<file path="src/rtl/uart_pkg.sv">
// uart_pkg: shared UART datapath types and helpers.
// Holds the PISO state encodings and the bit-count width helper.
package uart_pkg;

  typedef logic [0:0] state_t;

  localparam state_t ST_IDLE  = 1'b0;
  localparam state_t ST_SHIFT = 1'b1;

  function automatic int cnt_w(input int width);
    return $clog2(width);
  endfunction

endpackage

</file>
<file path="src/rtl/piso_shifter.sv">
// piso_shifter: parallel-in/serial-out shifter with one-entry hold register.
// Ports: clk, reset (async, high); data/load_valid/load_ready word load
// handshake; shift_en bit tick; q serial out; busy word active; done last-bit pulse.
module piso_shifter
  import uart_pkg::*;
#(
  parameter int WIDTH      = 8,
  parameter bit LSB_FIRST  = 1'b1,
  parameter bit IDLE_LEVEL = 1'b1
) (
  input  logic             clk,
  input  logic             reset,
  input  logic [WIDTH-1:0] data,
  input  logic             load_valid,
  output logic             load_ready,
  input  logic             shift_en,
  output logic             q,
  output logic             busy,
  output logic             done
);

  localparam int            CW   = cnt_w(WIDTH);
  localparam logic [CW-1:0] LAST = CW'(WIDTH - 1);

  state_t           state_q, state_d;
  logic [WIDTH-1:0] hold_q, hold_d;
  logic             hold_full_q, hold_full_d;
  logic [WIDTH-1:0] sr_q, sr_d;
  logic [CW-1:0]    cnt_q, cnt_d;
  logic             q_q, q_d;
  logic             done_q, done_d;

  logic last;
  logic xfer;
  logic accept;

  function automatic logic first_bit(input logic [WIDTH-1:0] w);
    return LSB_FIRST ? w[0] : w[WIDTH-1];
  endfunction

  always_comb begin
    last = (state_q == ST_SHIFT) && shift_en
        && (cnt_q == LAST);
    // Held word moves in either from idle or
    // right as the final bit period closes.
    xfer = hold_full_q
        && ((state_q == ST_IDLE) || last);
    load_ready = !hold_full_q || xfer;
    accept     = load_valid && load_ready;
  end

  always_comb begin
    hold_d      = hold_q;
    hold_full_d = hold_full_q;
    if (accept) begin
      hold_d      = data;
      hold_full_d = 1'b1;
    end else if (xfer) begin
      hold_full_d = 1'b0;
    end
  end

  always_comb begin
    state_d = state_q;
    sr_d    = sr_q;
    cnt_d   = cnt_q;
    q_d     = q_q;
    done_d  = last;
    if (xfer) begin
      state_d = ST_SHIFT;
      sr_d    = hold_q;
      cnt_d   = '0;
      q_d     = first_bit(hold_q);
    end else if (last) begin
      state_d = ST_IDLE;
      cnt_d   = '0;
      q_d     = IDLE_LEVEL;
    end else if ((state_q == ST_SHIFT) && shift_en) begin
      cnt_d = cnt_q + 1'b1;
      if (LSB_FIRST) begin
        sr_d = {1'b0, sr_q[WIDTH-1:1]};
        q_d  = sr_q[1];
      end else begin
        sr_d = {sr_q[WIDTH-2:0], 1'b0};
        q_d  = sr_q[WIDTH-2];
      end
    end
  end

  always_ff @(posedge clk or posedge reset) begin
    if (reset) begin
      state_q     <= ST_IDLE;
      hold_q      <= '0;
      hold_full_q <= 1'b0;
      sr_q        <= '0;
      cnt_q       <= '0;
      q_q         <= IDLE_LEVEL;
      done_q      <= 1'b0;
    end else begin
      state_q     <= state_d;
      hold_q      <= hold_d;
      hold_full_q <= hold_full_d;
      sr_q        <= sr_d;
      cnt_q       <= cnt_d;
      q_q         <= q_d;
      done_q      <= done_d;
    end
  end

  assign q    = q_q;
  assign busy = (state_q == ST_SHIFT);
  assign done = done_q;

endmodule

</file>
<file path="config.mk">
export PLATFORM = ihp-sg13g2
export DESIGN_NAME = piso_shifter
export DESIGN_NICKNAME = d
export VERILOG_FILES = /design/src/rtl/uart_pkg.sv /design/src/rtl/piso_shifter.sv
export SDC_FILE = /design/constraint.sdc
export NUM_CORES = 1
export LEC_CHECK = 0
export ABC_AREA = 1
export BUFFER_PORTS_ARGS = -buffer_cell sg13g2_buf_1
export CORE_MARGIN = 20
export CORE_UTILIZATION = 44
export DETAILED_ROUTE_END_ITERATION = 10
export GPL_ROUTABILITY_DRIVEN = 0
export GPL_TIMING_DRIVEN = 0
export PLACE_DENSITY_LB_ADDON = 0.08
export SYNTH_ARGS = -nofsm -noshare
export SYNTH_HDL_FRONTEND = slang
export SYNTH_SLANG_ARGS = --single-unit
</file>
<file path="constraint.sdc">
create_clock -name clk -period 1.1 [get_ports clk]
set_clock_uncertainty 0.1 [all_clocks]
set_input_delay 0.22 -clock clk [delete_from_list [all_inputs] [get_ports clk]]
set_output_delay 0.22 -clock clk [all_outputs]
set_load 0.05 [all_outputs]
</file>
Word-level counts from Yosys, hierarchy flattened --
Cells that the tools add are included.
Word-level totals: register bits 23, latch bits 0, memory bits (writable) 0, bits in read-only memories 0, input bits 12, output and inout bits 4, word-level logic and storage cells 36, memories 0
Operators by class: add/sub/neg operators 1, multiply operators 0, divide/modulo/power cells 0, order comparisons 0, equal/unequal tests 2, shift-type cells 0, mux-type cells 13, bitwise gates (word level) 1, reduce and logical (&&, ||, !) cells 12
Operator list (count):
- 8-bit two-way mux | 3
- 3-bit two-way mux | 3
- 1-bit two-way mux | 7
- 2-bit nonzero test | 3
- 1-bit logical AND | 4
- 3-bit by 1-bit adder with 3-bit output (second input constant) | 1
- 3-bit == test (second input constant) | 1
- 3-bit nonzero test | 1
- 1-bit logical OR | 2
- 2-bit by 1-bit inequality test with 1-bit output (second input constant) | 1
- 2-bit AND reduction | 1
- 1-bit logical NOT | 1
- 1-bit NOT | 1

Longest topological paths before layout --
Gate-level depths: netlist (run 1).
depth after elaboration 7, depth in mapped cells 8, gate-level depth less buffers 8

Least setup slack after synthesis (run 1) --
No wires, ideal clock.
path type flip-flop to flip-flop, start point register state_q (netlist: busy), end point register hold_q[7], library setup time 0.126 ns, arrival time 1.271 ns, data required time 0.874 ns, setup slack -0.398 ns, cell stages (with the launch flop) 9, buffers on the path 1, period minus slack after synthesis 1.498 ns, path through dfrbpq_1 > nand2_1 > inv_2 > nand2_2 > nand3_1 > nand2_2 > buf_8 > nand2_1 > o21ai_1
On the way: word-level cells in the longest chain between the ends 6, elaborated cells between the ends (all ways) 7, those cells by class 1 x bitwise; 6 x reduce/logical
RTL lines:
- start: declaration | RTL line piso_shifter.sv:25 | state_t state_q, state_d;
- start signal: assignment | RTL line piso_shifter.sv:100 | state_q <= state_d;
- 1-bit logical AND | RTL line piso_shifter.sv:42 | last = (state_q == ST_SHIFT) && shift_en
- 1-bit logical AND | RTL line piso_shifter.sv:43 | && (cnt_q == LAST);
- 1-bit logical OR * | RTL line piso_shifter.sv:47 | && ((state_q == ST_IDLE) || last);
- 1-bit logical AND * | RTL line piso_shifter.sv:47
- 1-bit logical OR * | RTL line piso_shifter.sv:48 | load_ready = !hold_full_q || xfer;
- net load_ready | RTL line piso_shifter.sv:15 | output logic load_ready,
- 1-bit logical AND * | RTL line piso_shifter.sv:49 | accept = load_valid && load_ready;
- end signal: assignment | RTL line piso_shifter.sv:101 | hold_q <= hold_d;
- end: declaration | RTL line piso_shifter.sv:26 | logic [WIDTH-1:0] hold_q, hold_d;
Mark *: on every way through the listed nets, which the timed path passes. The rest lies on a longest branch. A chain may end at the register's enable or synchronous reset.

Worst setup path in the final report (run 1) --
start point register cnt_q[0], end point output port load_ready
On the way: word-level cells in the longest chain between the ends 5
RTL lines:
- start: declaration | RTL line piso_shifter.sv:29 | logic [CW-1:0] cnt_q, cnt_d;
- start signal: assignment | RTL line piso_shifter.sv:104 | cnt_q <= cnt_d;
- 3-bit == test | RTL line piso_shifter.sv:43
- 1-bit logical AND | RTL line piso_shifter.sv:43
- 1-bit logical OR | RTL line piso_shifter.sv:47
- 1-bit logical AND | RTL line piso_shifter.sv:47
- 1-bit logical OR | RTL line piso_shifter.sv:48
- end: declaration | RTL line piso_shifter.sv:15
Every way passes these cells.

==> results of run 1 <==
layout make-up:
class	count	area (um^2)
plain buffers	1	23.6
clock buffers	6	52.6
clock inverters	2	10.9
fillers	230	1580
inverters	21	122
multi-input cells	71	635
flip-flops and latches	22	1090
repair buffers	44	414
registers in the layout, indices dropped and copies added, names as in the netlist:
signal / flops
busy: 1
cnt_q: 3
done: 1
hold_full_q: 1
hold_q: 8
q: 1
sr_q: 7
metal layers:
| layer | wire, um | share of wire [%] |
|---|---|---|
| Metal5 | 0 | 0 |
| Metal3 | 1340 | 43 |
| Metal4 | 7 | 0.23 |
| Metal2 | 1740 | 56 |
tightest hold or removal path: cells and delay by family:
| kind | cells | cell delay (ns) |
|---|---|---|
| AO/OA/AOI/OAI | 1 | 0.03 |
| buffers and inverters | 1 | 0.05 |
| AND/OR/NAND/NOR | 1 | 0.06 |
power groups by stage:
stage	registers, mW	logic [mW]	clock network [mW]
floorplan	1.64	0.536	0
global placement	1.64	0.665	0
detailed placement	1.65	0.700	0
CTS	1.62	0.867	0.280
global route	1.65	1.06	0.310
finish	1.63	0.956	0.270
worst max-delay path by stage:
stage                                        from                    end  cells after the start  slack, ns
after global placement                   shift_en  hold_q[0]$_DFFE_PP0P_                      8      -0.02
after global routing         cnt_q[0]$_DFFE_PP0P_             load_ready                      6      -0.13
after detailed placement  hold_full_q$_DFFE_PP0P_  hold_q[7]$_DFFE_PP0P_                      8      -0.28
after floorplan                  busy$_DFFE_PP0P_  hold_q[7]$_DFFE_PP0P_                      8      -0.31
final                        cnt_q[0]$_DFFE_PP0P_             load_ready                      6      -0.05
after CTS                    cnt_q[0]$_DFFE_PP0P_             load_ready                      6      -0.05
through the flow:
stage,worst slack [ns],hold WS (ns),utilization [%]
final,-0.0516,0.0847,59.8
after global routing,-0.128,0.0658,59.8
after CTS,-0.0488,0.0736,56.8
after detailed placement,-0.285,0.184,51.2
after global placement,-0.0157,0.173,50.3
after floorplan,-0.307,0.159,-
cell families (layout without fill, tap and decap cells):
group	after synthesis	after routing	share of synthesized area, %
xor+xnor	1	1	0.781
flops	22	22	58.0
buf+inv	23	74	8.98
compound gates	13	13	6.64
simple gates	57	57	25.6
placed cells by master (no fill, tap or decap), types with 2 or more instances in the layout:
cell type	n
nor2b_2	2
buf_1	35
nor2_1	7
nand3_1	13
nand2_2	9
buf_8	3
nor3_1	3
dfrbpq_2	4
inv_2	4
buf_2	10
nor2_2	2
a21oi_1	8
inv_1	19
nand2_1	20
dfrbpq_1	18
o21ai_1	4
buf_4	2
what timing repair did:
item                                   CTS  global route
hold buffers                             0             0
setup endpoints to repair               20            22
endpoints found under the hold margin    0             0
pin swaps                                7             7
gates resized for setup                 12            12
setup buffers                           15            13
==> impl_metrics.ini, run 1 <==
[cells_and_area]
area_delta_synth_final_pct = 26.1
instances_no_fill = 167
layout-drive-gt1-share_pct = 22.8
antenna-diode-count = 0
fin_nets = 178
postLayoutCellArea_um2 = 2340

[pwr]
ir_worst_vdd_mv = 12.8
total_power_mw = 2.85
p_sw_mw = 0.754
share_comb_of_total_power_pct = 33.5
clkPwrFrac_pct = 9.5
power.internal_mw = 2.10
pwr_density_cell_nw_per_um2 = 1220
seqPwrFrac_pct = 57.1
swShare_pct = 26.4
p_leak_nw = 109

[cts]
root_buffer = buf_2
path_clk_slew_ns = 0.07
cts-htree-levels = 2
cts_max_path_buffers = 2
clkLatencyLatePin_ns = 0.20
cts_tree = built
clock_sinks = 22
cts_buffers = 5

[job]
drv_cap = 0

[die]
fp.dieArea_um2 = 11000
initial_utilization_pct = 47.4
die_height_um = 105
well_tap_count = 0
coreArea_um2 = 3920
fp.dieW_um = 105
pin_count = 16
num_rows = 16

[grt]
grt_pass1_wl_um = 5020
grt_max_degree = 9
grt_pass1_vias = 860
metal2_usage_pct = 10.6
gr-total-overflow = 0
antenna_found_initial = 0
grt_use_total_pct = 4.31
grtUsagemetal4_pct = 0
grtUsagemetal3_pct = 7.07
busiest_layer = Metal2

[sta]
hold_viol_final = 0
fin_ws_ns = -0.0516
drv_slew = 0
clock.fmax_mhz = 868
fin_setup_tns_ns = -0.0941
min_period_ns = 1.15
setup_viol = 5
finalCritPeriodShare_pct = 105
tightestPinTransition_ns = 0.251
slew_headroom_pct = 90.0
rsz0062_at_grt = true
drv_fanout = 0

[status]
outcome = complete, but fails checks
violations = setup timing

[setup_path]
cp.required_ns = 0.78
end_kind = output pin
cp_num_buf_inv = 2
critical_path.max_fanout = 3
rr_startpoint = cnt_q[0]$_DFFE_PP0P_
cp_cell_sequence = nand2_2 -> nor2b_2 -> nand2_2 -> nand3_1 -> buf_4 -> buf_8
slowest_stage = dfrbpq_2
cpLargestDelayFamily = simple AND/OR/NAND/NOR gates
critPathArrivalTime_ns = 0.83
path_common_cell = nand2_2
r2r_slack_ns = -0.02
critPathMaxStageDelay_ns = 0.20
crit_type = reg2out
r2r_cells = 10
worstSetupStartpointType = flip-flop
reg2reg_to = sr_q[2]$_DFFE_PP0P_

[placement]
dp.cells = 136
port_buffers = 15
place_hpwl_um = 2210
place_area_um2 = 2010

[logic_synthesis]
synth_area_leader_cell = dfrbpq_1
syn_nets = 128
ys.flop_type = dfrbpq_1
ys_seq_elements = 22
syn_area_per_cell_um2 = 16.0
yosysMostFrequentCell = nand2_1
synth_top_cells_by_area = dfrbpq_1 58%, nand2_1 9.4%, nand3_1 6.3%
synth_top_area_share_pct = 58.0
synth.cell_area_um2 = 1860
synth_cells = 116
synthTopCellsByCount = 24 x nand2_1, 22 x dfrbpq_1, 18 x inv_1
ys_types = 17
ys_seq_area_share_pct = 58.0
yosysWarnings = 1

[hold_path]
min_path_cells = 3
hp-class = in2reg
hold_start = data[1]
min_to = hold_q[1]$_DFFE_PP0P_

[drt]
wl_per_cell_um = 18.5
ant_nets = 0
vias = 824
drc = 0
drt_iter0_markers = 27
vias_per_cell = 4.93
finalWirelength_um = 3090
firstDrtPassIters = 3
Power figures use the tool's default switching activity.
==> run 2, diff against run 1 <==
--- a/constraint.sdc
+++ b/constraint.sdc
@@ -4,2 +4,2 @@
 set_output_delay 0.22 -clock clk [all_outputs]
-set_load 0.05 [all_outputs]
+set_load 0.02 [all_outputs]
==> impl_metrics.ini, run 2 (same netlist as run 1, synthesis figures left out) <==
[placement]
place_area_um2 = 2010
port_buffers = 15
dp.cells = 136
place_hpwl_um = 2210
post-place-ws_ns = -0.287

[sta]
drv_slew = 0
tightestPinTransition_ns = 0.234
slew_headroom_pct = 90.7
fin_setup_tns_ns = -0.114
finalCritPeriodShare_pct = 103
whs_ns = 0.0798
rsz0062_at_grt = true
hold_viol_final = 0
min_period_ns = 1.13
clock.fmax_mhz = 881
fin_ws_ns = -0.0345
setup_viol = 4
drv_fanout = 0

[die]
fp.dieArea_um2 = 11000
initial_utilization_pct = 47.4
die_height_um = 105
fp.dieW_um = 105
coreArea_um2 = 3920
well_tap_count = 0
pin_count = 16
num_rows = 16

[setup_path]
critPathLaunch = cnt_q[1]$_DFFE_PP0P_
slowest_stage = dfrbpq_2
cpLargestDelayFamily = simple AND/OR/NAND/NOR gates
critPathArrivalTime_ns = 1.12
rr_startpoint = cnt_q[1]$_DFFE_PP0P_
critPathMaxStageDelay_ns = 0.21
cp_num_buf_inv = 2
cp.required_ns = 1.08
path_common_cell = nand2_2
critical_path.max_fanout = 8
r2r_slack_ns = -0.03
worstSetupStartpointType = flip-flop
cp_cell_sequence = nand2_2 -> nor2b_2 -> nand2_2 -> buf_2 -> nand2_2 -> nand2_2 -> buf_1 -> nand2_1 -> nand3_1 -> nand2_1
end_kind = flip-flop
crit_type = reg2reg

[grt]
antenna_found_initial = 0
grtUsagemetal4_pct = 0
grt_pass1_vias = 856
busiest_layer = Metal2
metal2_usage_pct = 10.8
grt_max_degree = 9
grt_pass1_wl_um = 4960
grtUsagemetal3_pct = 7.04
grt_use_total_pct = 4.34
gr-total-overflow = 0

[pwr]
seqPwrFrac_pct = 57.7
p_sw_mw = 0.723
total_power_mw = 2.83
power.internal_mw = 2.10
p_leak_nw = 113
share_comb_of_total_power_pct = 32.5
swShare_pct = 25.6
clkPwrFrac_pct = 9.8
pwr_density_cell_nw_per_um2 = 1200
ir_worst_vdd_mv = 10.0

[cts]
cts-htree-levels = 2
clock_sinks = 22
path_clk_slew_ns = 0.07
root_buffer = buf_2
cts_buffers = 5
cts_max_path_buffers = 2
clkLatencyLatePin_ns = 0.20
cts_tree = built
cts_hold_buf = 0

[cells_and_area]
layout_common_cells = 33 x buf_1, 19 x inv_1, 19 x nand2_1
n_fill_cell = 208
mostFrequentLayoutCell = buf_1
regArea_um2 = 1090
multi_input_area_um2 = 666
instances_no_fill = 162
fin_util_pct = 60.0
area_delta_synth_final_pct = 26.7
reg_top3 = hold_q: 8 flops, sr_q: 7 flops, cnt_q: 3 flops
layout-drive-gt1-share_pct = 25.3
antenna-diode-count = 0
postLayoutCellArea_um2 = 2350
regMostFlops = hold_q
largest_reg_flops = 8
fin_nets = 173

[drt]
finalWirelength_um = 3100
drt_iter0_markers = 46
firstDrtPassIters = 4
wl_per_cell_um = 19.1
vias_per_cell = 5.02
drc = 0
vias = 814
ant_nets = 0

[status]
outcome = complete, but fails checks
violations = setup timing

[hold_path]
hp-class = in2reg
hold_start = data[7]

[job]
drv_cap = 0
[run 2: layer usage]
metal   wire [um]  vias to the layer above
Metal2       1700                      332
Metal4         47                        0
Metal3       1350                       10
Metal1          -                      472
Metal5          0                        -
[run 2: area by class of cell]
cell class / instances / share of cell area, %
Buffer: 1 / 1.00
Inverter: 21 / 5.47
Clock inverter: 2 / 0.463
Clock buffer: 6 / 2.24
Sequential cell: 22 / 46.1
Multi-Input combinational cell: 71 / 28.3
Timing Repair Buffer: 39 / 16.4
[run 2: power by group through the flow]
stage,Clock [mW],Combinational [mW],Sequential (mW)
final,0.276,0.919,1.63
after global routing,0.313,1.03,1.65
after CTS,0.284,0.799,1.62
after detailed placement,0,0.647,1.65
after global placement,0,0.610,1.64
after floorplan,0,0.493,1.63
[run 2: worst paths after layout]
path	endpoint	depth (start not counted)
min	hold_q[7]$_DFFE_PP0P_	3
min reg2reg	q$_DFFE_PP1P_	1
max in group asynchronous	sr_q[3]$_DFFE_PP0P_	4
min in group asynchronous	sr_q[4]$_DFFE_PP0P_	3
max	sr_q[2]$_DFFE_PP0P_	10
max reg2reg	sr_q[2]$_DFFE_PP0P_	10
[run 2: what timing repair did]
action	in CTS	in global routing
resized for setup	10	20
setup buffers	10	9
setup endpoints to repair	20	19
pin swaps	3	5
[run 2: worst reg2reg max path, stage by stage (launching register included)]
cell      delay, ns
dfrbpq_2       0.21
nand2_2        0.06
nor2b_2        0.07
nand2_2        0.06
buf_2          0.09
nand2_2        0.06
nand2_2        0.14
buf_1          0.10
nand2_1        0.03
nand3_1        0.06
nand2_1        0.04
==> run 3, diff against run 2 <==
- CORE_UTILIZATION: 44 -> 45
==> impl_metrics.ini, run 3 (same netlist as run 1, synthesis figures left out) <==
[cells_and_area]
layout_common_cells = 36 x buf_1, 22 x nand2_1, 19 x inv_1
largest_reg_flops = 8
instances_no_fill = 164
postLayoutCellArea_um2 = 2250
layout-drive-gt1-share_pct = 18.3
area_delta_synth_final_pct = 21.2
regMostFlops = hold_q
reg_top3 = hold_q: 8 flops, sr_q: 7 flops, cnt_q: 3 flops
fin_nets = 175
fin_util_pct = 58.3
mostFrequentLayoutCell = buf_1
antenna-diode-count = 0

[status]
outcome = completed

[drt]
vias_per_cell = 4.99
wl_per_cell_um = 18.5
ant_nets = 0
firstDrtPassIters = 4
drt_iter0_markers = 23
drc = 0
finalWirelength_um = 3040
vias = 818

[setup_path]
crit_type = reg2out
critPathArrivalTime_ns = 0.77
worstSetupStartpointType = flip-flop
critPathLaunch = busy$_DFFE_PP0P_
cp.required_ns = 0.78
end_kind = output pin
rr_startpoint = hold_full_q$_DFFE_PP0P_
r2r_cells = 8
critical_path.max_fanout = 3
reg2reg_to = sr_q[1]$_DFFE_PP0P_
r2r_slack_ns = 0.02

[grt]
antenna_found_initial = 0
grt_use_total_pct = 4.43
grt_pass1_vias = 856
grt_pass1_wl_um = 5050
grt_max_degree = 9
gr-total-overflow = 0

[die]
num_rows = 16
fp.dieArea_um2 = 10900
well_tap_count = 0
pin_count = 16
die_height_um = 104
coreArea_um2 = 3860
initial_utilization_pct = 48.1
fp.dieW_um = 104

[cts]
clkLatencyLatePin_ns = 0.19
root_buffer = buf_2
cts_buffers = 5
cts-htree-levels = 2
path_clk_slew_ns = 0.06
cts_tree = built
clock_sinks = 22
cts_max_path_buffers = 2

[hold_path]
hp-class = in2reg
min_path_cells = 3
min_to = hold_q[0]$_DFFE_PP0P_
hold_start = data[0]

[pwr]
p_leak_nw = 111
p_sw_mw = 0.680
pwr_density_cell_nw_per_um2 = 1200
clkPwrFrac_pct = 9.9
ir_worst_vdd_mv = 9.29
share_comb_of_total_power_pct = 29.8
swShare_pct = 25.2
power.internal_mw = 2.02
seqPwrFrac_pct = 60.4
total_power_mw = 2.70

[sta]
hold_viol_final = 0
clock.fmax_mhz = 916
tightestPinTransition_ns = 0.236
rsz0062_at_grt = true
finalCritPeriodShare_pct = 99.3
fin_ws_ns = 0.00825
drv_slew = 0
fin_setup_tns_ns = 0
drv_fanout = 0
min_period_ns = 1.09
whs_ns = 0.0915
slew_headroom_pct = 90.6
setup_viol = 0

[placement]
port_buffers = 15
dp.cells = 136
place_hpwl_um = 2260
place_area_um2 = 2010
post-place-ws_ns = -0.253

[job]
drv_cap = 0
==> run 3: changes by cell type in the layout (fill, tap and decap cells not counted) <==
cell,delta
a21oi_1,+5
a21oi_2,-5
buf_1,+3
buf_16,-1
buf_2,+3
buf_4,-2
buf_8,-1
inv_2,+2
inv_4,-2
nand2_1,+3
nand2_2,-3
nor2_1,+2
nor2_2,-2
==> run 3: layout make-up <==
type	count	area [um^2]
Fill cell	222	1610
Inverter	21	122
Clock buffer	6	52.6
Timing Repair Buffer	41	337
Sequential cell	22	1090
Clock inverter	2	10.9
Buffer	1	23.6
Multi-Input combinational cell	71	621
==> run 3: power groups by stage <==
stage	logic (mW)	clock network, mW	registers, mW
global placement	0.610	0	1.65
finish	0.803	0.266	1.63
detailed placement	0.643	0	1.65
floorplan	0.493	0	1.63
CTS	0.737	0.283	1.63
global route	0.919	0.312	1.65
==> run 3: metal layers <==
metal,routed length (um),up-vias,GRT usage (%)
Metal1,-,474,-
Metal2,1660,336,10.9
Metal3,1370,8,7.27
Metal4,12,0,0
Metal5,0,-,0
==> run 3: repair_timing <==
action                     CTS  global route
pin swaps                    4             4
gates resized for setup      9             5
gates cloned                 0             0
setup buffers               15             8
hold endpoints to repair     0             0
setup endpoints to repair   20            21
hold buffers                 0             0
==> run 3: how the worst max path moves through the flow <==
| stage | end | slack, ns | cells past startpoint |
|---|---|---|---|
| 2_1_floorplan | hold_q[7]$_DFFE_PP0P_ | -0.02 | 8 |
| 3_3_place_gp | sr_q[3]$_DFFE_PP0P_ | -0.004 | 2 |
| 3_5_place_dp | hold_q[7]$_DFFE_PP0P_ | -0.25 | 8 |
| 4_1_cts | load_ready | -0.03 | 4 |
| 5_1_grt | load_ready | -0.09 | 5 |
| 6_report | load_ready | 0.008 | 5 |
==> run 3: critical path, cell delays in order, from the launching register on <==
cell and delay (ns):
dfrbpq_2 0.20, nand2_2 0.04, inv_2 0.04, nand2_2 0.04
nand3_1 0.12, buf_2 0.14
